`config.mk`:
```
export PLATFORM = asap7
export DESIGN_NAME = switch_alloc_flat
export DESIGN_NICKNAME = d
export VERILOG_FILES = /design/src/rtl/switch_alloc_if.sv /design/src/rtl/switch_alloc.sv /design/src/flat_wrapper.sv
export SDC_FILE = /design/constraint.sdc
export NUM_CORES = 1
export LEC_CHECK = 0
export BUFFER_PORTS_ARGS = -buffer_cell BUFx2_ASAP7_75t_R
export CORE_UTILIZATION = 60
export CORNER = BC
export CTS_CLUSTER_SIZE = 8
export DETAILED_ROUTE_END_ITERATION = 10
export PLACE_DENSITY = 0.81
export SYNTH_ARGS = -nofsm -noshare
export SYNTH_HDL_FRONTEND = slang
export SYNTH_SLANG_ARGS = --single-unit
export TNS_END_PERCENT = 10
```
`constraint.sdc`:
```
# times in ps, capacitances in fF
create_clock -name clk -period 850 [get_ports clk]
set_input_delay 170 -clock clk [delete_from_list [all_inputs] [get_ports clk]]
set_output_delay 170 -clock clk [all_outputs]
set_load 0.5 [all_outputs]
```
`src/rtl/switch_alloc_if.sv`:
```
// Request/grant bundle between five input buffers, the allocator and the crossbar.
// The allocator takes the slave modport; the input/output port logic takes the master modport.
interface switch_alloc_if;
  logic [4:0]  req_valid;
  logic [14:0] req_dir;
  logic [4:0]  req_tail;
  logic [4:0]  out_ready;
  logic [4:0]  grant;
  logic [4:0]  out_valid;
  logic [14:0] xbar_sel;
  logic        dir_err;

  modport master (
    output req_valid, req_dir, req_tail, out_ready,
    input  grant, out_valid, xbar_sel, dir_err
  );

  modport slave (
    input  req_valid, req_dir, req_tail, out_ready,
    output grant, out_valid, xbar_sel, dir_err
  );
endinterface

```
`src/rtl/switch_alloc.sv`:
```
// Five-port wormhole switch allocator.
// Each output has a round-robin pointer and locks to one input from head flit to tail flit.
module switch_alloc (
  input logic           clk,
  input logic           rst_n,
  switch_alloc_if.slave io_bus
);
  localparam int unsigned NumPorts = 5;
  localparam logic [2:0]  NoOwner  = 3'b111;

  typedef enum logic {StIdle, StLocked} out_state_e;

  out_state_e          r_state     [NumPorts];
  out_state_e          w_state_nxt [NumPorts];
  logic [2:0]          r_owner     [NumPorts];
  logic [2:0]          w_owner_nxt [NumPorts];
  logic [2:0]          r_ptr       [NumPorts];
  logic [2:0]          w_ptr_nxt   [NumPorts];
  logic                r_dir_err;
  logic                w_dir_err_nxt;
  logic [NumPorts-1:0] w_owns;
  logic [NumPorts-1:0] w_cand      [NumPorts];
  logic [NumPorts-1:0] w_grant;
  logic [NumPorts-1:0] w_out_valid;
  logic [14:0]         w_xbar_sel;

  // An input already holding an output cannot compete for another one.
  always_comb begin : cand_logic
    w_owns = '0;
    for (int j = 0; j < NumPorts; j++) begin
      for (int i = 0; i < NumPorts; i++) begin
        if (r_state[j] == StLocked && r_owner[j] == 3'(i)) w_owns[i] = 1'b1;
      end
    end
    for (int j = 0; j < NumPorts; j++) begin
      w_cand[j] = '0;
      for (int i = 0; i < NumPorts; i++) begin
        w_cand[j][i] = io_bus.req_valid[i] && !w_owns[i] &&
                       (io_bus.req_dir[3*i +: 3] == 3'(j));
      end
    end
  end

  always_comb begin : next_logic
    logic        found;
    logic [2:0]  sel;
    logic [2:0]  sel_k;
    logic [2:0]  own;
    int unsigned idx;
    found         = 1'b0;
    sel           = NoOwner;
    sel_k         = NoOwner;
    own           = NoOwner;
    idx           = 0;
    w_grant       = '0;
    w_out_valid   = '0;
    w_xbar_sel    = '1;
    w_dir_err_nxt = r_dir_err;
    for (int j = 0; j < NumPorts; j++) begin
      w_state_nxt[j] = r_state[j];
      w_owner_nxt[j] = r_owner[j];
      w_ptr_nxt[j]   = r_ptr[j];
    end

    for (int j = 0; j < NumPorts; j++) begin
      own = r_owner[j];
      if (r_state[j] == StLocked) begin
        w_xbar_sel[3*j +: 3] = own;
        for (int i = 0; i < NumPorts; i++) begin
          if (own == 3'(i)) begin
            w_out_valid[j] = io_bus.req_valid[i];
            if (io_bus.req_valid[i] && io_bus.out_ready[j]) begin
              w_grant[i] = 1'b1;
              if (io_bus.req_tail[i]) begin
                w_state_nxt[j] = StIdle;
                w_owner_nxt[j] = NoOwner;
                w_ptr_nxt[j]   = own;
              end
            end
          end
        end
      end else begin
        found = 1'b0;
        sel   = NoOwner;
        for (int unsigned k = 1; k <= NumPorts; k++) begin
          idx   = (32'(r_ptr[j]) + k) % NumPorts;
          sel_k = idx[2:0];
          if (!found && w_cand[j][sel_k]) begin
            found = 1'b1;
            sel   = sel_k;
          end
        end
        if (found) begin
          w_state_nxt[j] = StLocked;
          w_owner_nxt[j] = sel;
        end
      end
    end

    for (int i = 0; i < NumPorts; i++) begin
      if (io_bus.req_valid[i] && io_bus.req_dir[3*i +: 3] > 3'd4) w_dir_err_nxt = 1'b1;
    end
  end

  always_ff @(posedge clk or negedge rst_n) begin
    if (!rst_n) begin
      for (int j = 0; j < NumPorts; j++) begin
        r_state[j] <= StIdle;
        r_owner[j] <= NoOwner;
        r_ptr[j]   <= 3'd4;
      end
      r_dir_err <= 1'b0;
    end else begin
      for (int j = 0; j < NumPorts; j++) begin
        r_state[j] <= w_state_nxt[j];
        r_owner[j] <= w_owner_nxt[j];
        r_ptr[j]   <= w_ptr_nxt[j];
      end
      r_dir_err <= w_dir_err_nxt;
    end
  end

  assign io_bus.grant     = w_grant;
  assign io_bus.out_valid = w_out_valid;
  assign io_bus.xbar_sel  = w_xbar_sel;
  assign io_bus.dir_err   = r_dir_err;
endmodule
```
`src/flat_wrapper.sv`:
```
// flat-port wrapper written by rule: the top's interface ports become plain ports
module switch_alloc_flat 
  (clk, rst_n, io_bus_req_valid, io_bus_req_dir, io_bus_req_tail, io_bus_out_ready, io_bus_grant, io_bus_out_valid, io_bus_xbar_sel, io_bus_dir_err);
  switch_alloc_if io_bus_i ();
  input logic clk;
  input logic rst_n;
  input wire logic [$bits(io_bus_i.req_valid)-1:0] io_bus_req_valid;
  input wire logic [$bits(io_bus_i.req_dir)-1:0] io_bus_req_dir;
  input wire logic [$bits(io_bus_i.req_tail)-1:0] io_bus_req_tail;
  input wire logic [$bits(io_bus_i.out_ready)-1:0] io_bus_out_ready;
  output wire logic [$bits(io_bus_i.grant)-1:0] io_bus_grant;
  output wire logic [$bits(io_bus_i.out_valid)-1:0] io_bus_out_valid;
  output wire logic [$bits(io_bus_i.xbar_sel)-1:0] io_bus_xbar_sel;
  output wire logic [$bits(io_bus_i.dir_err)-1:0] io_bus_dir_err;
  assign io_bus_i.req_valid = io_bus_req_valid;
  assign io_bus_i.req_dir = io_bus_req_dir;
  assign io_bus_i.req_tail = io_bus_req_tail;
  assign io_bus_i.out_ready = io_bus_out_ready;
  assign io_bus_grant = io_bus_i.grant;
  assign io_bus_out_valid = io_bus_i.out_valid;
  assign io_bus_xbar_sel = io_bus_i.xbar_sel;
  assign io_bus_dir_err = io_bus_i.dir_err;
  switch_alloc u_core (.clk(clk), .rst_n(rst_n), .io_bus(io_bus_i));
endmodule
```
==> metrics.txt, run 1 <==
outcome=complete, no violations; Worst path max stage delay=77 ps; Final Hold Vio Count=0; final-layout fill cell count=1097; Iter 0 DRT Violations=366; Slowest cell on crit path=DFFASRHQNx1; postcts setup bufs=0; WL final=2930 um; worst skew pair latency=43 ps; gr usage total=0.139; Max H-tree Level=2; input/output buffers=57; sequential-to-total area share from yosys stat=0.120; Slew Viols, Final=0; num rows=50; clock skew=2.43 ps; drt pass-1 iters=4; FFs w/ async S/R, synth=1.00; Slew headroom=0.541; io pins=58; Hold WC Path Type=reg2reg; internal power=0.325 mW; Pwr Total=0.637 mW; Setup TNS=0 ps; drt drc=0; Hold Buf Count CTS=0; RSZ-0062 raised after global routing=false; mean routed wirelength per cell=2.52 um; root buffer cell=BUFx4; Resize count post-CTS=0; ANT nets after route=0; Finish-stage setup viols=0; worst-path cell chain=INVx1, AND2x2, AND4x1, AO21x1, AO221x1, OA21x2, BUFx2; share of layout cells above drive strength 1=0.306; max cap viols=0; antenna diode count=0; cells after synthesis=1026; most frequent cells in the layout=AND2x2 (88), INVx1 (82), AND3x1 (79); actual slew at the worst max-slew pin=147 ps; Worst Setup Path Type=reg2out; die area=248 um^2; Flop pwr share=0.187; Std-Cell Core Area=184 um^2; yosys warns=1; Post-synth top flop=DFFASRHQNx1; most common library cell in the layout ignoring fill and taps=AND2x2; min Tclk post-route=470 ps; first-pass GRT wire length=4570 um; Die Ht=15.7 um; DIE WIDTH=15.7 um; Comb pwr share=0.742; Net Switching=0.312 mW; syn avg cell area=0.110 um^2; WP data required=680 ps; Mapped Area=113 um^2; Nets=1093; Worst EP arrival=300 ps; RePlAce Congestion=0.671; Switching Share=0.490; vias per cell=9.36; clk sink count=36; Starting Density=0.614; pwr dens=5450 mW/mm^2; number of distinct library cells after synthesis=53; Area growth, synth to finish=3.11%; Yosys reg bits=36; CP startpoint kind=flop; CTS Buffer Depth=2; clock share of power=0.071; routed via count=10900; global route overflow=0; maximum clock rate=2130 MHz; via count of the first global-routing pass=9054; crit share post-route=0.553; Hold WS=54.1 ps; CP Max Fanout=14; CTS Buf Count=5; CTS clk-pin slew, worst paths=17 ps; DP HPWL=2250 um; Worst setup EP type=output pin; Lkg Pwr=80.3 nW; largest net degree at the start of global routing=37; CTS tree=done; Worst VDD drop=1900 uV
-- registers in the layout, indices dropped and copies added (netlist names) --
| signal | cells |
|---|---|
| u_core.r_ptr | 15 |
| u_core.r_owner | 12 |
| u_core.r_state | 5 |
| u_core.next_logic.own | 3 |
| u_core.io_bus.dir_err | 1 |
-- cells in the mapped netlist (31+ instances only) --
cell	instances	area share
AND2x2	88	0.068
INVx1	82	0.032
AND3x1	79	0.061
NAND2x1	78	0.060
OR3x1	74	0.057
AO21x1	66	0.051
NOR2x1	49	0.038
OA21x2	45	0.041
BUFx2	40	0.026
DFFASRHQNx1	36	0.12
OR4x1	36	0.032
OA211x2	31	0.032
-- final cells by class --
type | instances | area, um^2 | share of cell area
multi-input cells | 840 | 89.9 | 0.770
flip-flops and latches | 36 | 13.6 | 0.117
repair buffers | 57 | 4.16 | 0.0356
inverters | 85 | 3.76 | 0.0322
well taps | 100 | 2.92 | 0.0250
tie cells | 36 | 1.57 | 0.0135
clock buffers | 8 | 0.831 | 0.00711
-- metal layers --
| metal | wire length, um | global-route usage | vias up |
|---|---|---|---|
| M5 | 70 | 0.0239 | 2 |
| M1 | - | - | 3891 |
| M3 | 1480 | 0.297 | 1152 |
| M7 | 0 | 0 | - |
| M2 | 891 | 0.322 | 5744 |
| M4 | 491 | 0.0287 | 83 |
| M6 | 0 | 0 | 0 |
-- power groups by stage --
stage,Combinational (mW),Clock (mW),Sequential [mW]
3_3_place_gp,0.462,0,0.120
2_1_floorplan,0.459,0,0.0805
3_5_place_dp,0.466,0,0.120
6_report,0.472,0.0453,0.119
5_1_grt,0.488,0.0467,0.121
4_1_cts,0.466,0.0450,0.118
-- stage by stage --
stage	cells	util	cell area, um^2	setup slack (ps)
after global routing	1162	0.633	117	373
after detailed placement	1154	0.629	116	373
after floorplan	1061	-	115	406
after CTS	1162	0.633	117	385
after global placement	1154	0.629	116	378
final	1162	0.633	117	380
-- critical path, delay by kind of cell (launching register included) --
family	cells	cell delay, ps
buffers and inverters	2	71
and+or+nand+nor	2	50
AOI/OAI and AO/OA	3	56
DFF	1	77
-- logic make-up (layout without fill, tap and decap cells) --
| group | after synthesis | after routing | synth area share |
|---|---|---|---|
| simple gates | 525 | 525 | 0.440 |
| compound gates | 306 | 306 | 0.341 |
| buf+inv | 149 | 150 | 0.0853 |
| flops | 36 | 36 | 0.120 |
| xor+xnor | 9 | 9 | 0.0127 |
| other cells | 1 | 36 | 0.000386 |
-- path summary, 6_finish.rpt --
kind                                     from            endpoint  slack (ps)  cells past startpoint
setup / recovery            u_core.r_state[2]     io_bus_grant[2]         380                      7
min in group asynchronous               rst_n    u_core.r_ptr[10]         154                      1
hold / removal             u_core.r_owner[12]  u_core.r_owner[12]          54                      1
hold reg to reg            u_core.r_owner[12]  u_core.r_owner[12]          54                      1
setup reg to reg            u_core.r_state[2]  u_core.r_owner[14]         414                     10
max in group asynchronous               rst_n   u_core.r_owner[7]         636                      1
Note: power is estimated with default switching activity, not from simulation.
==> run 2, diff against run 1 <==
--- a/config.mk
+++ b/config.mk
@@ -6,7 +6,7 @@
 export NUM_CORES = 1
 export LEC_CHECK = 0
 export BUFFER_PORTS_ARGS = -buffer_cell BUFx2_ASAP7_75t_R
-export CORE_UTILIZATION = 60
+export CORE_UTILIZATION = 57
 export CORNER = BC
 export CTS_CLUSTER_SIZE = 8
 export DETAILED_ROUTE_END_ITERATION = 10
==> constraint.sdc (replaced) <==
# times in ps, capacitances in fF
create_clock -name clk -period 396 [get_ports clk]
set_input_delay 79.2 -clock clk [delete_from_list [all_inputs] [get_ports clk]]
set_output_delay 79.2 -clock clk [all_outputs]
set_load 0.5 [all_outputs]
==> metrics.txt, run 2 (synthesized netlist as in run 1, its figures left out) <==
outcome=complete, no violations (unchanged); die area=259 um^2 (was 248 um^2); input/output buffers=57 (unchanged); antenna diode count=0 (unchanged); M4 wire length=464 um (was 491 um); Lkg Pwr=84.7 nW (was 80.3 nW); routed via count=10900 (about the same); CTS clk-pin slew, worst paths=18 ps (was 17 ps); Slew headroom=0.518 (was 0.541); Hold WC Path Type=reg2reg (unchanged); Hold Buf Count CTS=0 (unchanged); grt M2 use=0.325 (was 0.322); RSZ-0062 raised after global routing=false (unchanged); vias per cell=9.02 (was 9.36); clk sink count=36 (unchanged); Final Hold Vio Count=0 (unchanged); Nets=1134 (was 1093); final core area utilization=0.624 (was 0.633); Starting Density=0.586 (was 0.614); Area growth, synth to finish=6.45% (was 3.11%); pwr dens=11800 mW/mm^2 (was 5450 mW/mm^2); root buffer cell=BUFx4 (unchanged); CTS Buffer Depth=2 (unchanged); Final WS setup=26.2 ps (was 380 ps); CTS tree=done (unchanged); actual slew at the worst max-slew pin=154 ps (was 147 ps); global-route M4 utilization=0.0289 (was 0.0287); Std-Cell Core Area=193 um^2 (was 184 um^2); DIE WIDTH=16.1 um (was 15.7 um); drt drc=0 (unchanged); Finish-stage setup viols=0 (unchanged); CP startpoint kind=flop (unchanged); drt pass-1 iters=4 (unchanged); largest net degree at the start of global routing=37 (unchanged); ANT nets after route=0 (unchanged); final std cells w/o fill=1205 (was 1162); Iter 0 DRT Violations=484 (was 366); num rows=51 (was 50); Most Crowded Layer GR=M2 (unchanged); share of layout cells above drive strength 1=0.332 (was 0.306); worst skew pair latency=45 ps (was 43 ps); Setup TNS=0 ps (unchanged); clock skew=3.92 ps (was 2.43 ps); DP HPWL=2370 um (was 2250 um); most frequent cells in the layout=AND2x2 (88), INVx1 (82), AND3x1 (79) (unchanged); io pins=58 (unchanged); Worst EP arrival=400 ps (was 300 ps); placed cells=1197 (was 1154); min Tclk post-route=370 ps; gr usage total=0.137 (was 0.139); Worst Setup Path Type=reg2reg (was reg2out); Hold WS=53.1 ps (was 54.1 ps); Worst VDD drop=4060 uV (was 1900 uV); global route overflow=0 (unchanged); crit share post-route=0.934; Worst setup EP type=flop (was output pin); RePlAce Congestion=0.671 (about the same); M3 usage=0.283 (was 0.297); postcts setup bufs=0 (unchanged); maximum clock rate=2700 MHz; Biggest register=u_core.r_ptr (unchanged); Slew Viols, Final=0 (unchanged); WL final=3020 um (was 2930 um); pre-CTS setup slack=32.6 ps (was 373 ps); mean routed wirelength per cell=2.50 um (was 2.52 um); M2 WL=974 um (was 891 um); first-pass GRT wire length=4690 um (was 4570 um); via count of the first global-routing pass=9283 (was 9054); biggest regs=u_core.r_ptr: 15 flops, u_core.r_owner: 12 flops, u_core.r_state: 5 flops (unchanged); Resize count post-CTS=0 (unchanged); WP data required=426 ps (was 680 ps); Die Ht=16.1 um (was 15.7 um); Largest register FFs=15 (unchanged); CTS Buf Count=5 (unchanged); Max H-tree Level=2 (unchanged); M3 routed wirelength=1520 um (was 1480 um); CP Max Fanout=10 (was 14); most common library cell in the layout ignoring fill and taps=AND2x2 (unchanged); max cap viols=0 (unchanged)
[run 2: changes by cell type in the layout (fill, tap and decap cells not counted), sizes merged]
| cell | change |
|---|---|
| BUF | +39 |
| INV | +2 |
[run 2: layout make-up]
cell class / count / area (um^2)
fill: 1068 / 72.7
timing repair buffer: 98 / 7.80
clock inverter: 2 / 0.160
inverter: 85 / 3.76
clock buffer: 6 / 0.744
tap: 102 / 2.97
tie: 36 / 1.57
multi-input combinational: 840 / 89.9
sequential: 36 / 13.6
[run 2: final timing paths]
path,from,to,slack [ps],cells after the start
worst max register to register,u_core.r_owner[13],u_core.r_owner[4],26,10
worst min-delay path,u_core.r_owner[12],u_core.r_owner[12],53,1
worst max-delay path,u_core.r_owner[13],u_core.r_owner[4],26,10
min in group asynchronous,rst_n,u_core.r_ptr[1],62,1
max in group asynchronous,rst_n,u_core.r_owner[14],270,1
worst min register to register,u_core.r_owner[12],u_core.r_owner[12],53,1
[run 2: layer usage]
| metal | up-vias | share of wire |
|---|---|---|
| M6 | 0 | 0 |
| M5 | 0 | 0.021 |
| M1 | 3973 | - |
| M3 | 1093 | 0.50 |
| M4 | 78 | 0.15 |
| M7 | - | 0 |
| M2 | 5723 | 0.32 |
[run 2: power breakdown]
group	internal, mW	total [mW]	switching (mW)	leakage, nW
Sequential	0.152	0.186	0.0340	4.41
Clock	0.0502	0.106	0.0557	0.723
Combinational	0.527	1.13	0.605	79.6
Total	0.729	1.42	0.695	84.7
[run 2: critical path, cell delays in order (launching register included)]
cell and delay [ps]:
DFFASRHQNx1 70, INVx1 24, OR4x2 37, AND3x2 21, AND5x1 37, INVx1 24
AOI221x1 37, OR4x1 38, OR3x1 21, OA211x2 28, OAI22x1 13
[run 2: per-stage QoR]
stage	area [um^2]	total power, mW
global placement	120	1.29
CTS	121	1.41
floorplan	115	1.16
global route	121	1.46
finish	121	1.42
detailed placement	120	1.30
==> run 3, diff against run 2 <==
--- a/config.mk
+++ b/config.mk
@@ -5,12 +5,13 @@
 export SDC_FILE = /design/constraint.sdc
 export NUM_CORES = 1
 export LEC_CHECK = 0
-export BUFFER_PORTS_ARGS = -buffer_cell BUFx2_ASAP7_75t_R
+export BUFFER_PORTS_ARGS = -buffer_cell BUFx4_ASAP7_75t_R
 export CORE_UTILIZATION = 57
 export CORNER = BC
 export CTS_CLUSTER_SIZE = 8
 export DETAILED_ROUTE_END_ITERATION = 10
 export PLACE_DENSITY = 0.81
+export REMOVE_ABC_BUFFERS = 1
 export SYNTH_ARGS = -nofsm -noshare
 export SYNTH_HDL_FRONTEND = slang
 export SYNTH_SLANG_ARGS = --single-unit
==> metrics.txt, run 3 (synthesized netlist as in run 1, its figures left out) <==
CP startpoint=u_core.r_owner[4] (was u_core.r_owner[13]); root buffer cell=BUFx4 (unchanged); die area=259 um^2 (unchanged); first-pass GRT wire length=4690 um (about the same); reg2reg start=u_core.r_owner[4] (was u_core.r_owner[13]); Final WS setup=17.1 ps (was 26.2 ps); io pins=58 (unchanged); global route overflow=0 (unchanged); worst skew pair latency=45 ps (about the same); Hold WC Path Type=in2async (was reg2reg); DIE WIDTH=16.1 um (unchanged); crit path buf inv count=1 (was 2); placed cells=1199 (was 1197); actual slew at the worst max-slew pin=90.5 ps (was 154 ps); drt drc=0 (unchanged); crit share post-route=0.957 (was 0.934); CTS Buffer Depth=2 (unchanged); pre-CTS setup slack=19.3 ps (was 32.6 ps); Crit Reg-Reg Endpoint=u_core.r_owner[6] (was u_core.r_owner[4]); CP Max Fanout=8 (was 10); Starting Density=0.586 (unchanged); antenna diode count=0 (unchanged); CTS Buf Count=5 (unchanged); worst-path cell chain=INVx1, AND4x1, NOR3x1, AO221x1, OA211x2, AO22x1, OR5x1, AND5x1, OA21x2, AOI211x1 (was INVx1, OR4x2, AND3x2, AND5x1, INVx1, AOI221x1, OR4x1, OR3x1, OA211x2, OAI22x1); Lkg Pwr=87.5 nW (was 84.7 nW); M2 WL=964 um (was 974 um); input/output buffers=57 (unchanged); ANT nets after route=0 (unchanged); Max H-tree Level=2 (unchanged); M4 wire length=445 um (was 464 um); WL final=3040 um (was 3020 um); CP startpoint kind=flop (unchanged); postcts setup bufs=0 (unchanged); Largest register FFs=15 (unchanged); RePlAce Congestion=0.623 (was 0.671); most common library cell in the layout ignoring fill and taps=AND2x2 (unchanged); Die Ht=16.1 um (unchanged); largest net degree at the start of global routing=37 (unchanged); Biggest register=u_core.r_ptr (unchanged); clock skew=2.95 ps (was 3.92 ps); WP data required=427 ps (was 426 ps); kind of cell adding the most delay to the critical path=simple AND/OR/NAND/NOR gates (unchanged); Nets=1136 (was 1134); drt pass-1 iters=4 (unchanged); final std cells w/o fill=1207 (was 1205); Slowest cell on crit path=DFFASRHQNx1 (unchanged); Area growth, synth to finish=8.07% (was 6.45%); max cap viols=0 (unchanged); routed via count=10900 (about the same); Hold WS=45.4 ps (was 53.1 ps); Worst EP arrival=410 ps (was 400 ps); reg2reg path depth=10 (unchanged); final core area utilization=0.633 (was 0.624); biggest regs=u_core.r_ptr: 15 flops, u_core.r_owner: 12 flops, u_core.r_state: 5 flops (unchanged); DP HPWL=2400 um (was 2370 um); num rows=51 (unchanged); Std-Cell Core Area=193 um^2 (unchanged); gr usage total=0.137 (about the same); Slew Viols, Final=0 (unchanged); CTS tree=done (unchanged); Hold Buf Count CTS=0 (unchanged); vias per cell=9.01 (was 9.02); pwr dens=11800 mW/mm^2 (about the same); most frequent cells in the layout=AND2x2 (88), INVx1 (82), AND3x1 (79) (unchanged); Worst setup EP type=flop (unchanged); CTS clk-pin slew, worst paths=18 ps (about the same); M3 routed wirelength=1530 um (was 1520 um); Setup TNS=0 ps (unchanged); outcome=complete, no violations (unchanged); Finish-stage setup viols=0 (unchanged); mean routed wirelength per cell=2.52 um (was 2.50 um); Iter 0 DRT Violations=367 (was 484); clk sink count=36 (unchanged); setup slack, reg-to-reg=17 ps (was 26 ps); maximum clock rate=2640 MHz (was 2700 MHz); Final Hold Vio Count=0 (unchanged); RSZ-0062 raised after global routing=false (unchanged); via count of the first global-routing pass=9332 (was 9283); min Tclk post-route=379 ps (was 370 ps); Worst path max stage delay=66 ps (was 70 ps); WP depth=10 (unchanged); Slew headroom=0.717 (was 0.518); Resize count post-CTS=0 (unchanged); Worst VDD drop=4070 uV (was 4060 uV); share of layout cells above drive strength 1=0.333 (was 0.332); Worst Setup Path Type=reg2reg (unchanged)
-- run 3: worst max-delay path by stage --
stage	end	slack, ps
5_1_grt	u_core.r_owner[6]	11
2_1_floorplan	u_core.r_owner[13]	5
3_3_place_gp	u_core.next_logic.own[1]	26
6_report	u_core.r_owner[6]	17
3_5_place_dp	u_core.r_owner[6]	19
4_1_cts	u_core.r_owner[6]	26
-- run 3: metrics by stage --
step,power (mW),cell area (um^2)
floorplan,1.12,109
global placement,1.32,122
detailed placement,1.33,122
CTS,1.43,122
global route,1.49,122
finish,1.45,122
-- run 3: metal layers --
| layer | global-route usage | up-vias |
|---|---|---|
| M7 | 0 | - |
| M4 | 0.0318 | 116 |
| M1 | - | 3977 |
| M3 | 0.288 | 982 |
| M5 | 0.0302 | 2 |
| M2 | 0.311 | 5795 |
| M6 | 0 | 0 |
-- run 3: power by group --
part | internal [mW] | leakage, nW | total, mW | switching (mW)
clock | 0.0502 | 0.723 | 0.105 | 0.0551
sequential | 0.152 | 4.41 | 0.192 | 0.0397
combinational | 0.551 | 82.3 | 1.15 | 0.600
total | 0.753 | 87.5 | 1.45 | 0.695
-- run 3: final cells by class --
cell class	instances	area [um^2]
fillers	1120	70.9
flip-flops and latches	36	13.6
well taps	102	2.97
multi-input cells	840	89.9
repair buffers	100	9.64
inverters	85	3.76
tie cells	36	1.57
clock buffers	6	0.744
clock inverters	2	0.160
